**config.mk**
```make
export PLATFORM = ihp-sg13g2
export DESIGN_NAME = decoder_scan_sequencer_flat
export DESIGN_NICKNAME = d
export VERILOG_FILES = /design/src/rtl/decoder_scan_sequencer_if.sv /design/src/rtl/decoder_scan_sequencer.sv /design/src/flat_wrapper.sv
export SDC_FILE = /design/constraint.sdc
export NUM_CORES = 1
export LEC_CHECK = 0
export ABC_AREA = 0
export BUFFER_PORTS_ARGS = -buffer_cell sg13g2_buf_2
export CAP_MARGIN = 20
export CORE_MARGIN = 18
export CORE_UTILIZATION = 58
export DETAILED_ROUTE_END_ITERATION = 7
export PLACE_DENSITY = 0.83
export RECOVER_POWER = 100
export SYNTH_ARGS = -nofsm -noshare
export SYNTH_HDL_FRONTEND = slang
export SYNTH_SLANG_ARGS = --single-unit
```
**constraint.sdc**
```tcl
create_clock -name clk -period 3.4 [get_ports clk]
set_clock_uncertainty 0.05 [all_clocks]
set_input_delay 0 -clock clk [delete_from_list [all_inputs] [get_ports clk]]
set_output_delay 0 -clock clk [all_outputs]
set_load 0.05 [all_outputs]
```
**src/rtl/decoder_scan_sequencer_if.sv**
```systemverilog
// Control and select-code bundle between a scan controller (master) and the
// decoder_scan_sequencer (slave). Clock and reset stay outside as plain ports.
interface decoder_scan_sequencer_if #(
    parameter int DWELL_W = 8
);
    // Controls into the sequencer
    logic               start;
    logic               stop;
    logic               dir;
    logic               bounce;
    logic               loop;
    logic [DWELL_W-1:0] dwell;

    // Select code and strobes out of the sequencer
    logic               a;
    logic               b;
    logic               c;
    logic               active;
    logic               step;
    logic               done;

    modport master (
        output start, stop, dir, bounce, loop, dwell,
        input  a, b, c, active, step, done
    );

    modport slave (
        input  start, stop, dir, bounce, loop, dwell,
        output a, b, c, active, step, done
    );
endinterface

```
**src/rtl/decoder_scan_sequencer.sv**
```systemverilog
// Drives the {a,b,c} select code of a 3-to-8 one-hot decoder through a timed
// scan of the code range [FIRST, LAST]: up, down or bounce, single pass or
// looping, with each code held dwell+1 cycles. step marks every newly
// presented code, done marks the natural end of a single pass.
module decoder_scan_sequencer #(
    parameter int DWELL_W = 8,
    parameter int FIRST   = 0,
    parameter int LAST    = 7
) (
    input  logic                     clk,
    input  logic                     rst_n,
    decoder_scan_sequencer_if.slave  bus
);

    localparam logic [2:0] C_FIRST    = 3'(FIRST);
    localparam logic [2:0] C_LAST     = 3'(LAST);
    localparam logic [2:0] C_FIRST_P1 = 3'(FIRST + 1);
    localparam logic [2:0] C_LAST_M1  = 3'(LAST - 1);

    typedef enum logic {
        S_IDLE = 1'b0,
        S_SCAN = 1'b1
    } state_e;

    state_e             r_state;
    logic [2:0]         r_code;
    logic               r_active;
    logic               r_step;
    logic               r_done;
    logic [DWELL_W-1:0] r_cnt;

    // Scan configuration captured at start; mid-scan input changes are ignored.
    logic [DWELL_W-1:0] r_dwell;
    logic               r_down;     // current direction, 1 = counting down
    logic               r_bounce;
    logic               r_loop;
    logic               r_turned;   // a bounce reversal has happened this pass

    logic               w_dwell_done;
    logic               w_at_end;

    // Current code has been held for its full dwell time.
    assign w_dwell_done = (r_cnt == r_dwell);

    // Current code is the range end in the current direction of travel.
    assign w_at_end = r_down ? (r_code == C_FIRST) : (r_code == C_LAST);

    // Scan FSM: all outputs come straight from registers updated here.
    always_ff @(posedge clk or negedge rst_n) begin
        if (!rst_n) begin
            // NOTE: the latched configuration is reset along with the state so
            // every register has a known value; it is reloaded on each start.
            r_state  <= S_IDLE;
            r_code   <= 3'd0;
            r_active <= 1'b0;
            r_step   <= 1'b0;
            r_done   <= 1'b0;
            r_cnt    <= '0;
            r_dwell  <= '0;
            r_down   <= 1'b0;
            r_bounce <= 1'b0;
            r_loop   <= 1'b0;
            r_turned <= 1'b0;
        end else begin
            // NOTE: non-blocking assignments throughout; later assignments in
            // this block override these one-cycle strobe defaults.
            r_step <= 1'b0;
            r_done <= 1'b0;

            case (r_state)
                S_IDLE: begin
                    r_code   <= 3'd0;
                    r_active <= 1'b0;
                    r_cnt    <= '0;
                    // stop has priority over a simultaneous start
                    if (bus.start && !bus.stop) begin
                        r_state  <= S_SCAN;
                        r_dwell  <= bus.dwell;
                        r_down   <= bus.dir;
                        r_bounce <= bus.bounce;
                        r_loop   <= bus.loop;
                        r_turned <= 1'b0;
                        r_code   <= bus.dir ? C_LAST : C_FIRST;
                        r_active <= 1'b1;
                        r_step   <= 1'b1;
                    end
                end

                S_SCAN: begin
                    if (bus.stop) begin
                        // Abort: back to idle without a done strobe
                        r_state  <= S_IDLE;
                        r_code   <= 3'd0;
                        r_active <= 1'b0;
                        r_cnt    <= '0;
                    end else if (!w_dwell_done) begin
                        r_cnt <= r_cnt + DWELL_W'(1);
                    end else begin
                        r_cnt <= '0;
                        if (!w_at_end) begin
                            r_code <= r_down ? (r_code - 3'd1) : (r_code + 3'd1);
                            r_step <= 1'b1;
                        end else if (r_bounce && !(r_turned && !r_loop)) begin
                            // Reverse at the range end; the end code is not repeated
                            r_down   <= ~r_down;
                            r_turned <= 1'b1;
                            r_code   <= r_down ? C_FIRST_P1 : C_LAST_M1;
                            r_step   <= 1'b1;
                        end else if (!r_bounce && r_loop) begin
                            r_code <= r_down ? C_LAST : C_FIRST;
                            r_step <= 1'b1;
                        end else begin
                            // Natural end of a single pass
                            r_state  <= S_IDLE;
                            r_code   <= 3'd0;
                            r_active <= 1'b0;
                            r_done   <= 1'b1;
                        end
                    end
                end

                default: begin
                    r_state  <= S_IDLE;
                    r_code   <= 3'd0;
                    r_active <= 1'b0;
                    r_cnt    <= '0;
                end
            endcase
        end
    end

    assign bus.a      = r_code[2];
    assign bus.b      = r_code[1];
    assign bus.c      = r_code[0];
    assign bus.active = r_active;
    assign bus.step   = r_step;
    assign bus.done   = r_done;

endmodule

```
**src/flat_wrapper.sv**
```systemverilog
// flat-port wrapper written by rule: the top's interface ports become plain ports
module decoder_scan_sequencer_flat 
#(
    parameter int DWELL_W = 8,
    parameter int FIRST   = 0,
    parameter int LAST    = 7
)
  (clk, rst_n, bus_start, bus_stop, bus_dir, bus_bounce, bus_loop, bus_dwell, bus_a, bus_b, bus_c, bus_active, bus_step, bus_done);
  decoder_scan_sequencer_if #(.DWELL_W(DWELL_W)) bus_i ();
  input  logic clk;
  input  logic rst_n;
  input wire logic [$bits(bus_i.start)-1:0] bus_start;
  input wire logic [$bits(bus_i.stop)-1:0] bus_stop;
  input wire logic [$bits(bus_i.dir)-1:0] bus_dir;
  input wire logic [$bits(bus_i.bounce)-1:0] bus_bounce;
  input wire logic [$bits(bus_i.loop)-1:0] bus_loop;
  input wire logic [$bits(bus_i.dwell)-1:0] bus_dwell;
  output wire logic [$bits(bus_i.a)-1:0] bus_a;
  output wire logic [$bits(bus_i.b)-1:0] bus_b;
  output wire logic [$bits(bus_i.c)-1:0] bus_c;
  output wire logic [$bits(bus_i.active)-1:0] bus_active;
  output wire logic [$bits(bus_i.step)-1:0] bus_step;
  output wire logic [$bits(bus_i.done)-1:0] bus_done;
  assign bus_i.start = bus_start;
  assign bus_i.stop = bus_stop;
  assign bus_i.dir = bus_dir;
  assign bus_i.bounce = bus_bounce;
  assign bus_i.loop = bus_loop;
  assign bus_i.dwell = bus_dwell;
  assign bus_a = bus_i.a;
  assign bus_b = bus_i.b;
  assign bus_c = bus_i.c;
  assign bus_active = bus_i.active;
  assign bus_step = bus_i.step;
  assign bus_done = bus_i.done;
  decoder_scan_sequencer #(.DWELL_W(DWELL_W), .FIRST(FIRST), .LAST(LAST)) u_core (.clk(clk), .rst_n(rst_n), .bus(bus_i));
endmodule
```
**ihp-sg13g2_excerpts/config.mk**
```make
# Excerpt of ihp-sg13g2/config.mk
# The design's config.mk overrides what is set with ?=.
export DONT_USE_CELLS += \
sg13g2_lgcp_1 \
sg13g2_sighold \
sg13g2_slgcp_1 \
sg13g2_dfrbp_2
export IO_PLACER_V ?= Metal2
export IO_PLACER_H ?= Metal3
export CORE_MARGIN ?= 17.5
export PLACE_DENSITY ?= 0.65
export MIN_ROUTING_LAYER    ?= Metal2
export MAX_ROUTING_LAYER    ?= Metal5
```
**ihp-sg13g2_excerpts/tech.lef**
```lef
# Excerpt of ihp-sg13g2/lef/sg13g2_tech.lef
LAYER Metal2
  TYPE ROUTING ;
  DIRECTION VERTICAL ;
  PITCH 0.48 ;
  WIDTH 0.20 ;
END Metal2
LAYER Metal3
  TYPE ROUTING ;
  DIRECTION HORIZONTAL ;
  PITCH 0.42 ;
  WIDTH 0.20 ;
END Metal3
LAYER Metal4
  TYPE ROUTING ;
  DIRECTION VERTICAL ;
  PITCH 0.48 ;
  WIDTH 0.20 ;
END Metal4
LAYER Metal5
  TYPE ROUTING ;
  DIRECTION HORIZONTAL ;
  PITCH 0.42 ;
  WIDTH 0.20 ;
END Metal5
# Excerpt of ihp-sg13g2/lef/sg13g2_stdcell.lef
SITE CoreSite
  CLASS CORE ;
  SIZE 0.48 BY 3.78 ;
END CoreSite
```
**ihp-sg13g2_excerpts/setRC.tcl**
```tcl
# Excerpt of ihp-sg13g2/setRC.tcl
# Resistance in kohm and capacitance in pF, per um of wire. Final timing uses extracted values instead.
set_layer_rc -layer Metal2 -resistance 2.53519E-03 -capacitance 1.69121E-04
set_layer_rc -layer Metal3 -resistance 1.54329E-03 -capacitance 1.82832E-04
set_layer_rc -layer Metal4 -resistance 6.31424E-04 -capacitance 1.66454E-04
set_layer_rc -layer Metal5 -resistance 6.84051E-04 -capacitance 8.57431E-05
set_wire_rc -signal -resistance 2.07259E-03 -capacitance 1.73072E-04
set_wire_rc -clock -resistance 2.48603E-03 -capacitance 1.44812E-04
```
**ihp-sg13g2_excerpts/cells.lib**
```liberty
/* Excerpt of the cell library that the flow read, with its values unchanged. Cells: for some kinds
   of gate, the type with the most instances after synthesis of the first run. It also covers part
   of the worst setup path after synthesis of the first run. Delay tables are given for some arcs of
   that path. Everything else is left out. */
/* ihp-sg13g2/lib/sg13g2_stdcell_typ_1p20V_25C.lib */
library (sg13g2_stdcell_typ_1p20V_25C) {
  delay_model : table_lookup;
  capacitive_load_unit (1,pf);
  leakage_power_unit : "1pW";
  time_unit : "1ns";
  voltage_unit : "1V";
  nom_temperature : 25;
  nom_voltage : 1.2;
  operating_conditions (sg13g2_stdcell_typ_1p20V_25C) {
    process : 1;
    temperature : 25;
    voltage : 1.2;
  }
  lu_table_template (TIMING_DELAY_7x7ds1) {
    variable_1 : input_net_transition;
    variable_2 : total_output_net_capacitance;
  }
  cell (sg13g2_dfrbpq_1) {
    area : 48.9888;
    cell_leakage_power : 510.516;
    pin (Q) {
      direction : "output";
      function : "IQ";
      timing () {
        related_pin : "CLK";
        timing_sense : non_unate;
        timing_type : rising_edge;
        cell_rise (TIMING_DELAY_7x7ds1) {
          index_1 ("0.0186, 0.0966, 0.174, 0.3294, 0.6408, 1.263, 2.5074");
          index_2 ("0.001, 0.0234, 0.039, 0.0648, 0.108, 0.18, 0.3");
          values ( \
            "0.156312, 0.221556, 0.264872, 0.336742, 0.456284, 0.655461, 0.98727", \
            "0.193883, 0.259702, 0.303134, 0.374646, 0.494267, 0.693571, 1.02603", \
            "0.219552, 0.28525, 0.328671, 0.400172, 0.519756, 0.718981, 1.05283", \
            "0.258003, 0.323679, 0.367198, 0.438686, 0.558207, 0.75734, 1.0894", \
            "0.313349, 0.378983, 0.422406, 0.494019, 0.613563, 0.812697, 1.14462", \
            "0.389671, 0.455303, 0.498808, 0.570266, 0.689911, 0.889149, 1.22102", \
            "0.492522, 0.55849, 0.601935, 0.673454, 0.793027, 0.992345, 1.32417" \
          );
        }
      }
    }
    pin (CLK) {
      direction : "input";
      capacitance : 0.00276968;
    }
    pin (D) {
      direction : "input";
      capacitance : 0.00141962;
    }
    pin (RESET_B) {
      direction : "input";
      capacitance : 0.00508666;
    }
    ff (IQ,IQN) {
      clear : "RESET_B'";
      clocked_on : "CLK";
      next_state : "D";
    }
  }
  cell (sg13g2_mux2_1) {
    area : 18.144;
    cell_leakage_power : 246.339;
    pin (X) {
      direction : "output";
      function : "(!S*A0)+(S*A1)";
    }
    pin (A0) {
      direction : "input";
      capacitance : 0.00278055;
    }
    pin (A1) {
      direction : "input";
      capacitance : 0.00288461;
    }
    pin (S) {
      direction : "input";
      capacitance : 0.00505031;
    }
  }
  cell (sg13g2_mux2_2) {
    area : 19.9584;
    pin (X) {
      direction : "output";
      function : "(!S*A0)+(S*A1)";
      timing () {
        related_pin : "A1";
        timing_sense : positive_unate;
        timing_type : combinational;
        cell_fall (TIMING_DELAY_7x7ds1) {
          index_1 ("0.0186, 0.0966, 0.174, 0.3294, 0.6408, 1.263, 2.5074");
          index_2 ("0.001, 0.0468, 0.078, 0.1296, 0.216, 0.36, 0.6");
          values ( \
            "0.117097, 0.20561, 0.244723, 0.305047, 0.40191, 0.561859, 0.827866", \
            "0.1503, 0.239162, 0.278747, 0.338701, 0.435686, 0.595757, 0.861901", \
            "0.178017, 0.268907, 0.308448, 0.368704, 0.465944, 0.625961, 0.892192", \
            "0.221071, 0.316842, 0.357216, 0.418024, 0.515418, 0.675721, 0.941462", \
            "0.28414, 0.390032, 0.431855, 0.493296, 0.591081, 0.751658, 1.01794", \
            "0.367274, 0.490559, 0.535376, 0.600627, 0.697972, 0.85806, 1.12451", \
            "0.484591, 0.629114, 0.680247, 0.748529, 0.849482, 1.01056, 1.27616" \
          );
        }
      }
    }
    pin (A0) {
      direction : "input";
      capacitance : 0.00277208;
    }
    pin (A1) {
      direction : "input";
      capacitance : 0.00287527;
    }
    pin (S) {
      direction : "input";
      capacitance : 0.00504218;
    }
  }
  cell (sg13g2_nor2_1) {
    area : 7.2576;
    cell_leakage_power : 82.9235;
    pin (Y) {
      direction : "output";
      function : "!(A+B)";
    }
    pin (A) {
      direction : "input";
      capacitance : 0.00304068;
    }
    pin (B) {
      direction : "input";
      capacitance : 0.00291906;
    }
  }
  cell (sg13g2_o21ai_1) {
    area : 9.072;
    cell_leakage_power : 126.64;
    pin (Y) {
      direction : "output";
      function : "!((A1+A2)*B1)";
      timing () {
        related_pin : "A1";
        timing_sense : negative_unate;
        timing_type : combinational;
        cell_rise (TIMING_DELAY_7x7ds1) {
          index_1 ("0.0186, 0.0966, 0.174, 0.3294, 0.6408, 1.263, 2.5074");
          index_2 ("0.001, 0.0234, 0.039, 0.0648, 0.108, 0.18, 0.3");
          values ( \
            "0.0668415, 0.223627, 0.330984, 0.508018, 0.804765, 1.29807, 2.12143", \
            "0.0953483, 0.256032, 0.363672, 0.540956, 0.837477, 1.33134, 2.15476", \
            "0.113884, 0.283765, 0.391799, 0.569293, 0.86581, 1.36012, 2.18272", \
            "0.14018, 0.334521, 0.447091, 0.626565, 0.923634, 1.41808, 2.24234", \
            "0.177062, 0.419033, 0.545726, 0.737104, 1.04045, 1.5361, 2.35958", \
            "0.230108, 0.545586, 0.69841, 0.92049, 1.25197, 1.76604, 2.59242", \
            "0.311662, 0.729801, 0.929623, 1.20332, 1.59581, 2.17108, 3.04503" \
          );
        }
      }
    }
    pin (A1) {
      direction : "input";
      capacitance : 0.00337155;
    }
    pin (A2) {
      direction : "input";
      capacitance : 0.0033406;
    }
    pin (B1) {
      direction : "input";
      capacitance : 0.00320963;
    }
  }
  cell (sg13g2_xnor2_1) {
    area : 14.5152;
    cell_leakage_power : 194.767;
    pin (Y) {
      direction : "output";
      function : "!(A^B)";
    }
    pin (A) {
      direction : "input";
      capacitance : 0.00562179;
    }
    pin (B) {
      direction : "input";
      capacitance : 0.00508831;
    }
  }
}
```
The excerpt's cells in the synthesized netlist of the first run
Instances and area
  dfrbpq_1: number 27, area 1322.7 µm²
  nor2_1: number 14, area 101.6 µm²
  xnor2_1: number 11, area 159.7 µm²
  mux2_1: number 10, area 181.4 µm²
  o21ai_1: number 10, area 90.7 µm²
  mux2_2: number 1, area 20.0 µm²
  types not in the excerpt (21): number 57, area 575.1 µm²
  all cells: number 130, area 2451.2 µm²

Cell delays on the worst setup path before layout of the first run
OpenSTA, ideal clock, no wires.
Launch
  path kind: reg2reg
  clock arrival at the launching flip-flop: 0.0000 ns
Arcs
  dfrbpq_1: pins CLK to Q, edge in and out rise to rise, slew at the input 0.0000 ns, fanout 9, load capacitance 0.0759 pF, arc delay 0.3584 ns, output arrival 0.3584 ns
  nor2b_1: pins B_N to Y, edge in and out rise to rise, slew at the input 0.3135 ns, fanout 3, load capacitance 0.0093 pF, arc delay 0.2034 ns, output arrival 0.5618 ns
  a22oi_1: pins A1 to Y, edge in and out rise to fall, slew at the input 0.1021 ns, fanout 5, load capacitance 0.0147 pF, arc delay 0.1428 ns, output arrival 0.7046 ns
  o21ai_1: pins A1 to Y, edge in and out fall to rise, slew at the input 0.1177 ns, fanout 4, load capacitance 0.0132 pF, arc delay 0.1897 ns, output arrival 0.8943 ns
  o21ai_1: pins A2 to Y, edge in and out rise to fall, slew at the input 0.1696 ns, fanout 1, load capacitance 0.0028 pF, arc delay 0.0845 ns, output arrival 0.9788 ns
  mux2_2: pins A1 to X, edge in and out fall to fall, slew at the input 0.0466 ns, fanout 1, load capacitance 0.0014 pF, arc delay 0.1299 ns, output arrival 1.1087 ns
At the end point
  arrival: 1.1087 ns
  required time: 3.2269 ns
  setup slack: 2.1183 ns

==> impl_metrics.ini, run 1 <==
[logic_synthesis]
synth.distinct_cells = 27
avgSynthCellArea_um2 = 18.86
synth_compound_area_frac = 0.09177
postSynthCellCount = 130
synth_xor_area_frac = 0.09475
synth_most_common_cell = dfrbpq_1
yosys_warnings = 1
synthSimpleGateAreaFrac = 0.1614
synth_largest_area_cell = dfrbpq_1
syn_area_um2 = 2451
ys_top_cells_by_count = dfrbpq_1, nor2_1, xnor2_1
yosysTopAreaCellShare = 0.5396
synthMuxAreaShare = 0.08216
ys_ff_latch = 27
ys_top_cells_by_area = dfrbpq_1, mux2_1, xnor2_1
synth_comb_area_leader = simple AND/OR/NAND/NOR gates
ys_seq_area_frac = 0.5396
syn-num-nets = 145
synth_ff_type = dfrbpq_1

[sta]
setup_tns_ps = 0
maxSlewHeadroom = 0.8698
min_period_ps = 1436
rsz0062_at_grt = no
finalCritPeriodShare = 0.4225
hold_viol_final = 0
drv_fanout = 0
slew_violations = 0
hold_slack_ps = 12.90
max_freq_mhz = 696.2
tightest_slew_ps = 326.5
final-setup-viol-count = 0

[power_and_ir_drop]
power_density_nw_per_um2 = 340.5
peakVddDrop_mv = 2.430
power_leakage_nw = 81.65

[worst_setup_path]
reg2reg_from = u_core.r_cnt[1]
crit_slowest_cell = o21ai_1
endpoint_kind = flop
path_class = flop to flop
start_kind = flop
max_stage_delay_ps = 350
ff2ff_path_depth = 5
crit_arrival_ps = 1480
r2r-end = u_core.r_cnt[7]
ff2ff_setup_slack_ps = 1960
critPathMaxFanout = 8
cp.required_ps = 3440
cp_cell_sequence = xnor2_1 -> nand4_1 -> o21ai_1 -> buf_1 -> nor2_1

[cts]
cts_root_buf = buf_2
clockBufferDepth = 2
clk_latency_ps = 200
cts_buffers = 5
cts_tree = done
cts-resized-gates = 0
htreeDepth = 2
clkSinkCount = 27
path_clk_slew_ps = 70

[layout]
post-route-util = 0.7458
drive_gt1_frac = 0.1207
final_area_um2 = 2901
antenna_cells = 0
area_delta_synth_final_pct = 18.36
fin_nets = 190

[routing]
drcViolationCount = 0
antenna_left = 0
wl_metal4_um = 197
avgViaCountPerCell = 6.259
wl_metal2_mm = 1.960
dr_total_vias = 1089
first_pass_iters = 4
drt_iter0_drc = 50
routedWlPerCell_um = 22.49
drt_wl_total_mm = 3.914
dr_wl_metal3_mm = 1.756

[die]
row_count = 16
core_um2 = 3890
io_pins = 21
die_w_um = 101.0
die_area_um2 = 10200
start_util = 0.6301
die_h_um = 101.0
tapCellCount = 0

[worst_hold_path]
min-delay-start = bus_stop
hold_depth = 4
hold-path-endpoint = u_core.bus.step
hold_path_class = input port to flop

[run_status]
status = finished, final reports clean

[placement]
io_buffers = 20
gp_congestion = 0.4787
hpwl_mm = 3.040
dpl_cell_area_um2 = 2651

[global_routing]
grt_first_pass_wirelength_mm = 6.854
grt_max_degree = 9
grt_pass1_vias = 1133
overflow = 0
grt_usage = 0.05876
antenna_found_initial = 0

[run]
drv_cap = 0
[worst max-delay path by stage]
stage,from,to,slack [ps],depth (start not counted)
2_1_floorplan,u_core.r_code[1],u_core.r_code[0],2120,5
3_3_place_gp,u_core.r_cnt[1],u_core.r_cnt[5],2070,5
3_5_place_dp,u_core.r_cnt[0],u_core.r_cnt[1],2000,5
4_1_cts,u_core.r_cnt[0],u_core.r_cnt[7],1980,5
5_1_grt,u_core.r_cnt[1],u_core.r_cnt[7],1820,5
6_report,u_core.r_cnt[1],u_core.r_cnt[7],1960,5
[sequential cells by signal, summed over array words and instances (netlist names)]
signal / cells
u_core.r_turned: 1
u_core.r_loop: 1
u_core.bus.active: 1
u_core.r_bounce: 1
u_core.bus.done: 1
u_core.r_state: 1
u_core.bus.step: 1
u_core.r_dwell: 8
u_core.r_code: 3
u_core.r_down: 1
u_core.r_cnt: 8
[through the flow]
step | worst slack [ps] | total power, mW | instances
after floorplan | 2118 | 0.8274 | 130
after global placement | 2068 | 0.8837 | 155
after detailed placement | 2004 | 0.8995 | 155
after CTS | 1981 | 0.9941 | 174
after global routing | 1816 | 1.043 | 174
final | 1964 | 0.9879 | 174
[what timing repair did]
action,4_1_cts,5_1_grt
hold buffers,13,0
setup buffers,0,0
hold endpoints to repair,19,0
[power breakdown]
part           switching (mW)  internal, mW  total (mW)
sequential             0.0520         0.561       0.613
clock                  0.0599        0.0305      0.0904
combinational           0.154         0.131       0.285
total                   0.266         0.722       0.988
[worst max-delay path: cells and delay by family (launching register included)]
family,cells,cell delay (ps)
XOR/XNOR,1,120
AO/OA/AOI/OAI,1,350
AND/OR/NAND/NOR,2,320
flip-flops,1,260
buffers and inverters,1,230
[routing by layer]
layer   track usage  up-vias  part of all wire
Metal3      0.08946       48              0.45
Metal4     0.003271        0             0.050
Metal1            -      558                 -
Metal5            0        -                 0
Metal2       0.1509      483              0.50
[cells by family after synthesis]
kind of cell,Yosys count
simple gates,46
buf+inv,9
flops,27
xor+xnor,16
mux,11
compound gates,21
[cell usage in the layout, fill, tap and decap left out, types with 5 or more instances in the layout]
cell,netlist,layout
dlygate4sd3_1,0,13
nand2_1,8,8
o21ai_1,10,10
nand3_1,5,5
dfrbpq_1,27,27
xnor2_1,11,11
buf_1,2,16
nor2_1,14,14
inv_1,5,6
buf_2,1,18
xor2_1,5,5
mux2_1,10,10
[area by class of cell]
class	instances	area, um2
clock buffer	5	45.36
timing repair buffer	42	446.3
inverter	5	27.22
sequential	27	1323
clock inverter	1	5.443
fill	160	988.8
multi-input combinational	94	1054
Power figures use the tool's default switching activity.
==> inputs of run 2 (changes only) <==
- CORE_UTILIZATION: 58 -> 56
- PLACE_DENSITY: 0.83 -> 0.8
- clock period: 3.4 -> 1.4 ns (I/O delays scaled with it)
==> impl_metrics.ini, run 2 (synthesized netlist as in run 1, its figures left out) <==
[sta]
slew_violations = 0
hold_viol_final = 0
finalCritPeriodShare = 0.8562
maxSlewHeadroom = 0.9068
setup_tns_ps = 0
final-setup-viol-count = 0
max_freq_mhz = 834.3
tightest_slew_ps = 233.6
rsz0062_at_grt = no
drv_fanout = 0
min_period_ps = 1199

[layout]
drive_gt1_frac = 0.1117
layout_commonest_cell = dfrbpq_1
layout_common_cells = dfrbpq_1, buf_1, buf_2
multi_input_area_um2 = 1051
area_delta_synth_final_pct = 19.69
top_regs = u_core.r_cnt (8), u_core.r_dwell (8), u_core.r_code (3)
register_area_um2 = 1323
num-fill-cells = 196
antenna_cells = 0
fin_nets = 195

[cts]
htreeDepth = 2
cts-resized-gates = 0
path_clk_slew_ps = 80
cts_tree = done
cts_buffers = 5
cts_root_buf = buf_2
clk_latency_ps = 210
clkSinkCount = 27
cts_setup_buffers = 0
clockBufferDepth = 2

[worst_hold_path]
hold_depth = 3
hold_path_class = input port to flop
min-delay-start = bus_dir

[power_and_ir_drop]
power.total_mw = 2.442
power_leakage_nw = 99.11
power_density_nw_per_um2 = 832.3
peakVddDrop_mv = 6.091

[worst_setup_path]
cp_top_family = compound AO/OA/AOI/OAI gates
max_stage_delay_ps = 280
critPathMaxFanout = 7
cp.required_ps = 1450
cp-startpoint = u_core.r_down
cp.depth = 5
crit_arrival_ps = 1250
cp_cell_sequence = nor2b_1 -> a22oi_1 -> o21ai_1 -> nand2_1 -> a21o_1
path_class = flop to flop
ff2ff_path_depth = 5
ff2ff_setup_slack_ps = 200
crit_slowest_cell = dfrbpq_1
endpoint_kind = flop
reg2reg_from = u_core.r_down
cp.buffers_inverters = 0
start_kind = flop

[placement]
io_buffers = 20
gp_congestion = 0.4841
hpwl_mm = 3.251

[global_routing]
grt_pass1_vias = 1164
grt_usage = 0.06323
antenna_found_initial = 0
grt_max_degree = 9
grt_first_pass_wirelength_mm = 7.214
overflow = 0

[run]
drv_cap = 0

[die]
start_util = 0.5801
core_um2 = 4226
die_area_um2 = 10440
die_h_um = 102.2
tapCellCount = 0
row_count = 17
die_w_um = 102.2
io_pins = 21

[routing]
routedWlPerCell_um = 24.45
drcViolationCount = 0
antenna_left = 0
dr_total_vias = 1146
drt_iter0_drc = 84
drt_wl_total_mm = 4.376
avgViaCountPerCell = 6.402
first_pass_iters = 4

[run_status]
status = finished, final reports clean
run 2: changes by cell type in the layout (fill, tap and decap cells not counted):
cell and change:
nor2_1 +1, buf_1 +5, nor2_2 -1
run 2: worst register-to-register path: stages (launching register included):
cell,delay (ps)
dfrbpq_1,280
nor2b_1,190
a22oi_1,110
o21ai_1,230
nand2_1,110
a21o_1,130
run 2: cell type report:
class	count	share of cell area
timing repair buffer	47	0.1645
sequential	27	0.4508
clock inverter	1	0.001855
clock buffer	5	0.01546
multi-input combinational	94	0.3581
inverter	5	0.009276
run 2: what timing repair did:
action                                  in CTS  in global routing
endpoints found under the hold margin       16                  0
endpoints found under the setup margin       0                  0
hold buffers                                13                  0
run 2: report_power, final:
part / switching (mW) / internal [mW] / total, mW
clock: 0.155 / 0.0742 / 0.229
combinational: 0.389 / 0.333 / 0.722
sequential: 0.131 / 1.36 / 1.49
run 2: worst paths after layout:
kind | to
setup reg to reg | u_core.bus.active
hold reg to reg | u_core.r_turned
hold / removal | u_core.r_code[1]
setup / recovery | u_core.bus.active
min in group asynchronous | u_core.r_turned
max in group asynchronous | u_core.r_cnt[4]
run 2: metrics by stage:
step | util | hold slack, ps | setup slack, ps | area, um2 | std cells
6_report | 0.6943 | 11.40 | 201.3 | 2934 | 179
5_1_grt | 0.6943 | 6.914 | 31.13 | 2934 | 179
4_1_cts | 0.6982 | 0.08599 | 198.2 | 2950 | 179
3_5_place_dp | 0.6359 | 141.3 | 217.7 | 2687 | 160
3_3_place_gp | 0.6359 | 138.3 | 258.2 | 2687 | 160
2_1_floorplan | - | 47.01 | 118.3 | 2451 | 130
run 2: metal layers:
layer	global-route usage	wire length, um
Metal2	0.1723	2397
Metal5	0	21
Metal3	0.08736	1752
Metal4	0.006069	204
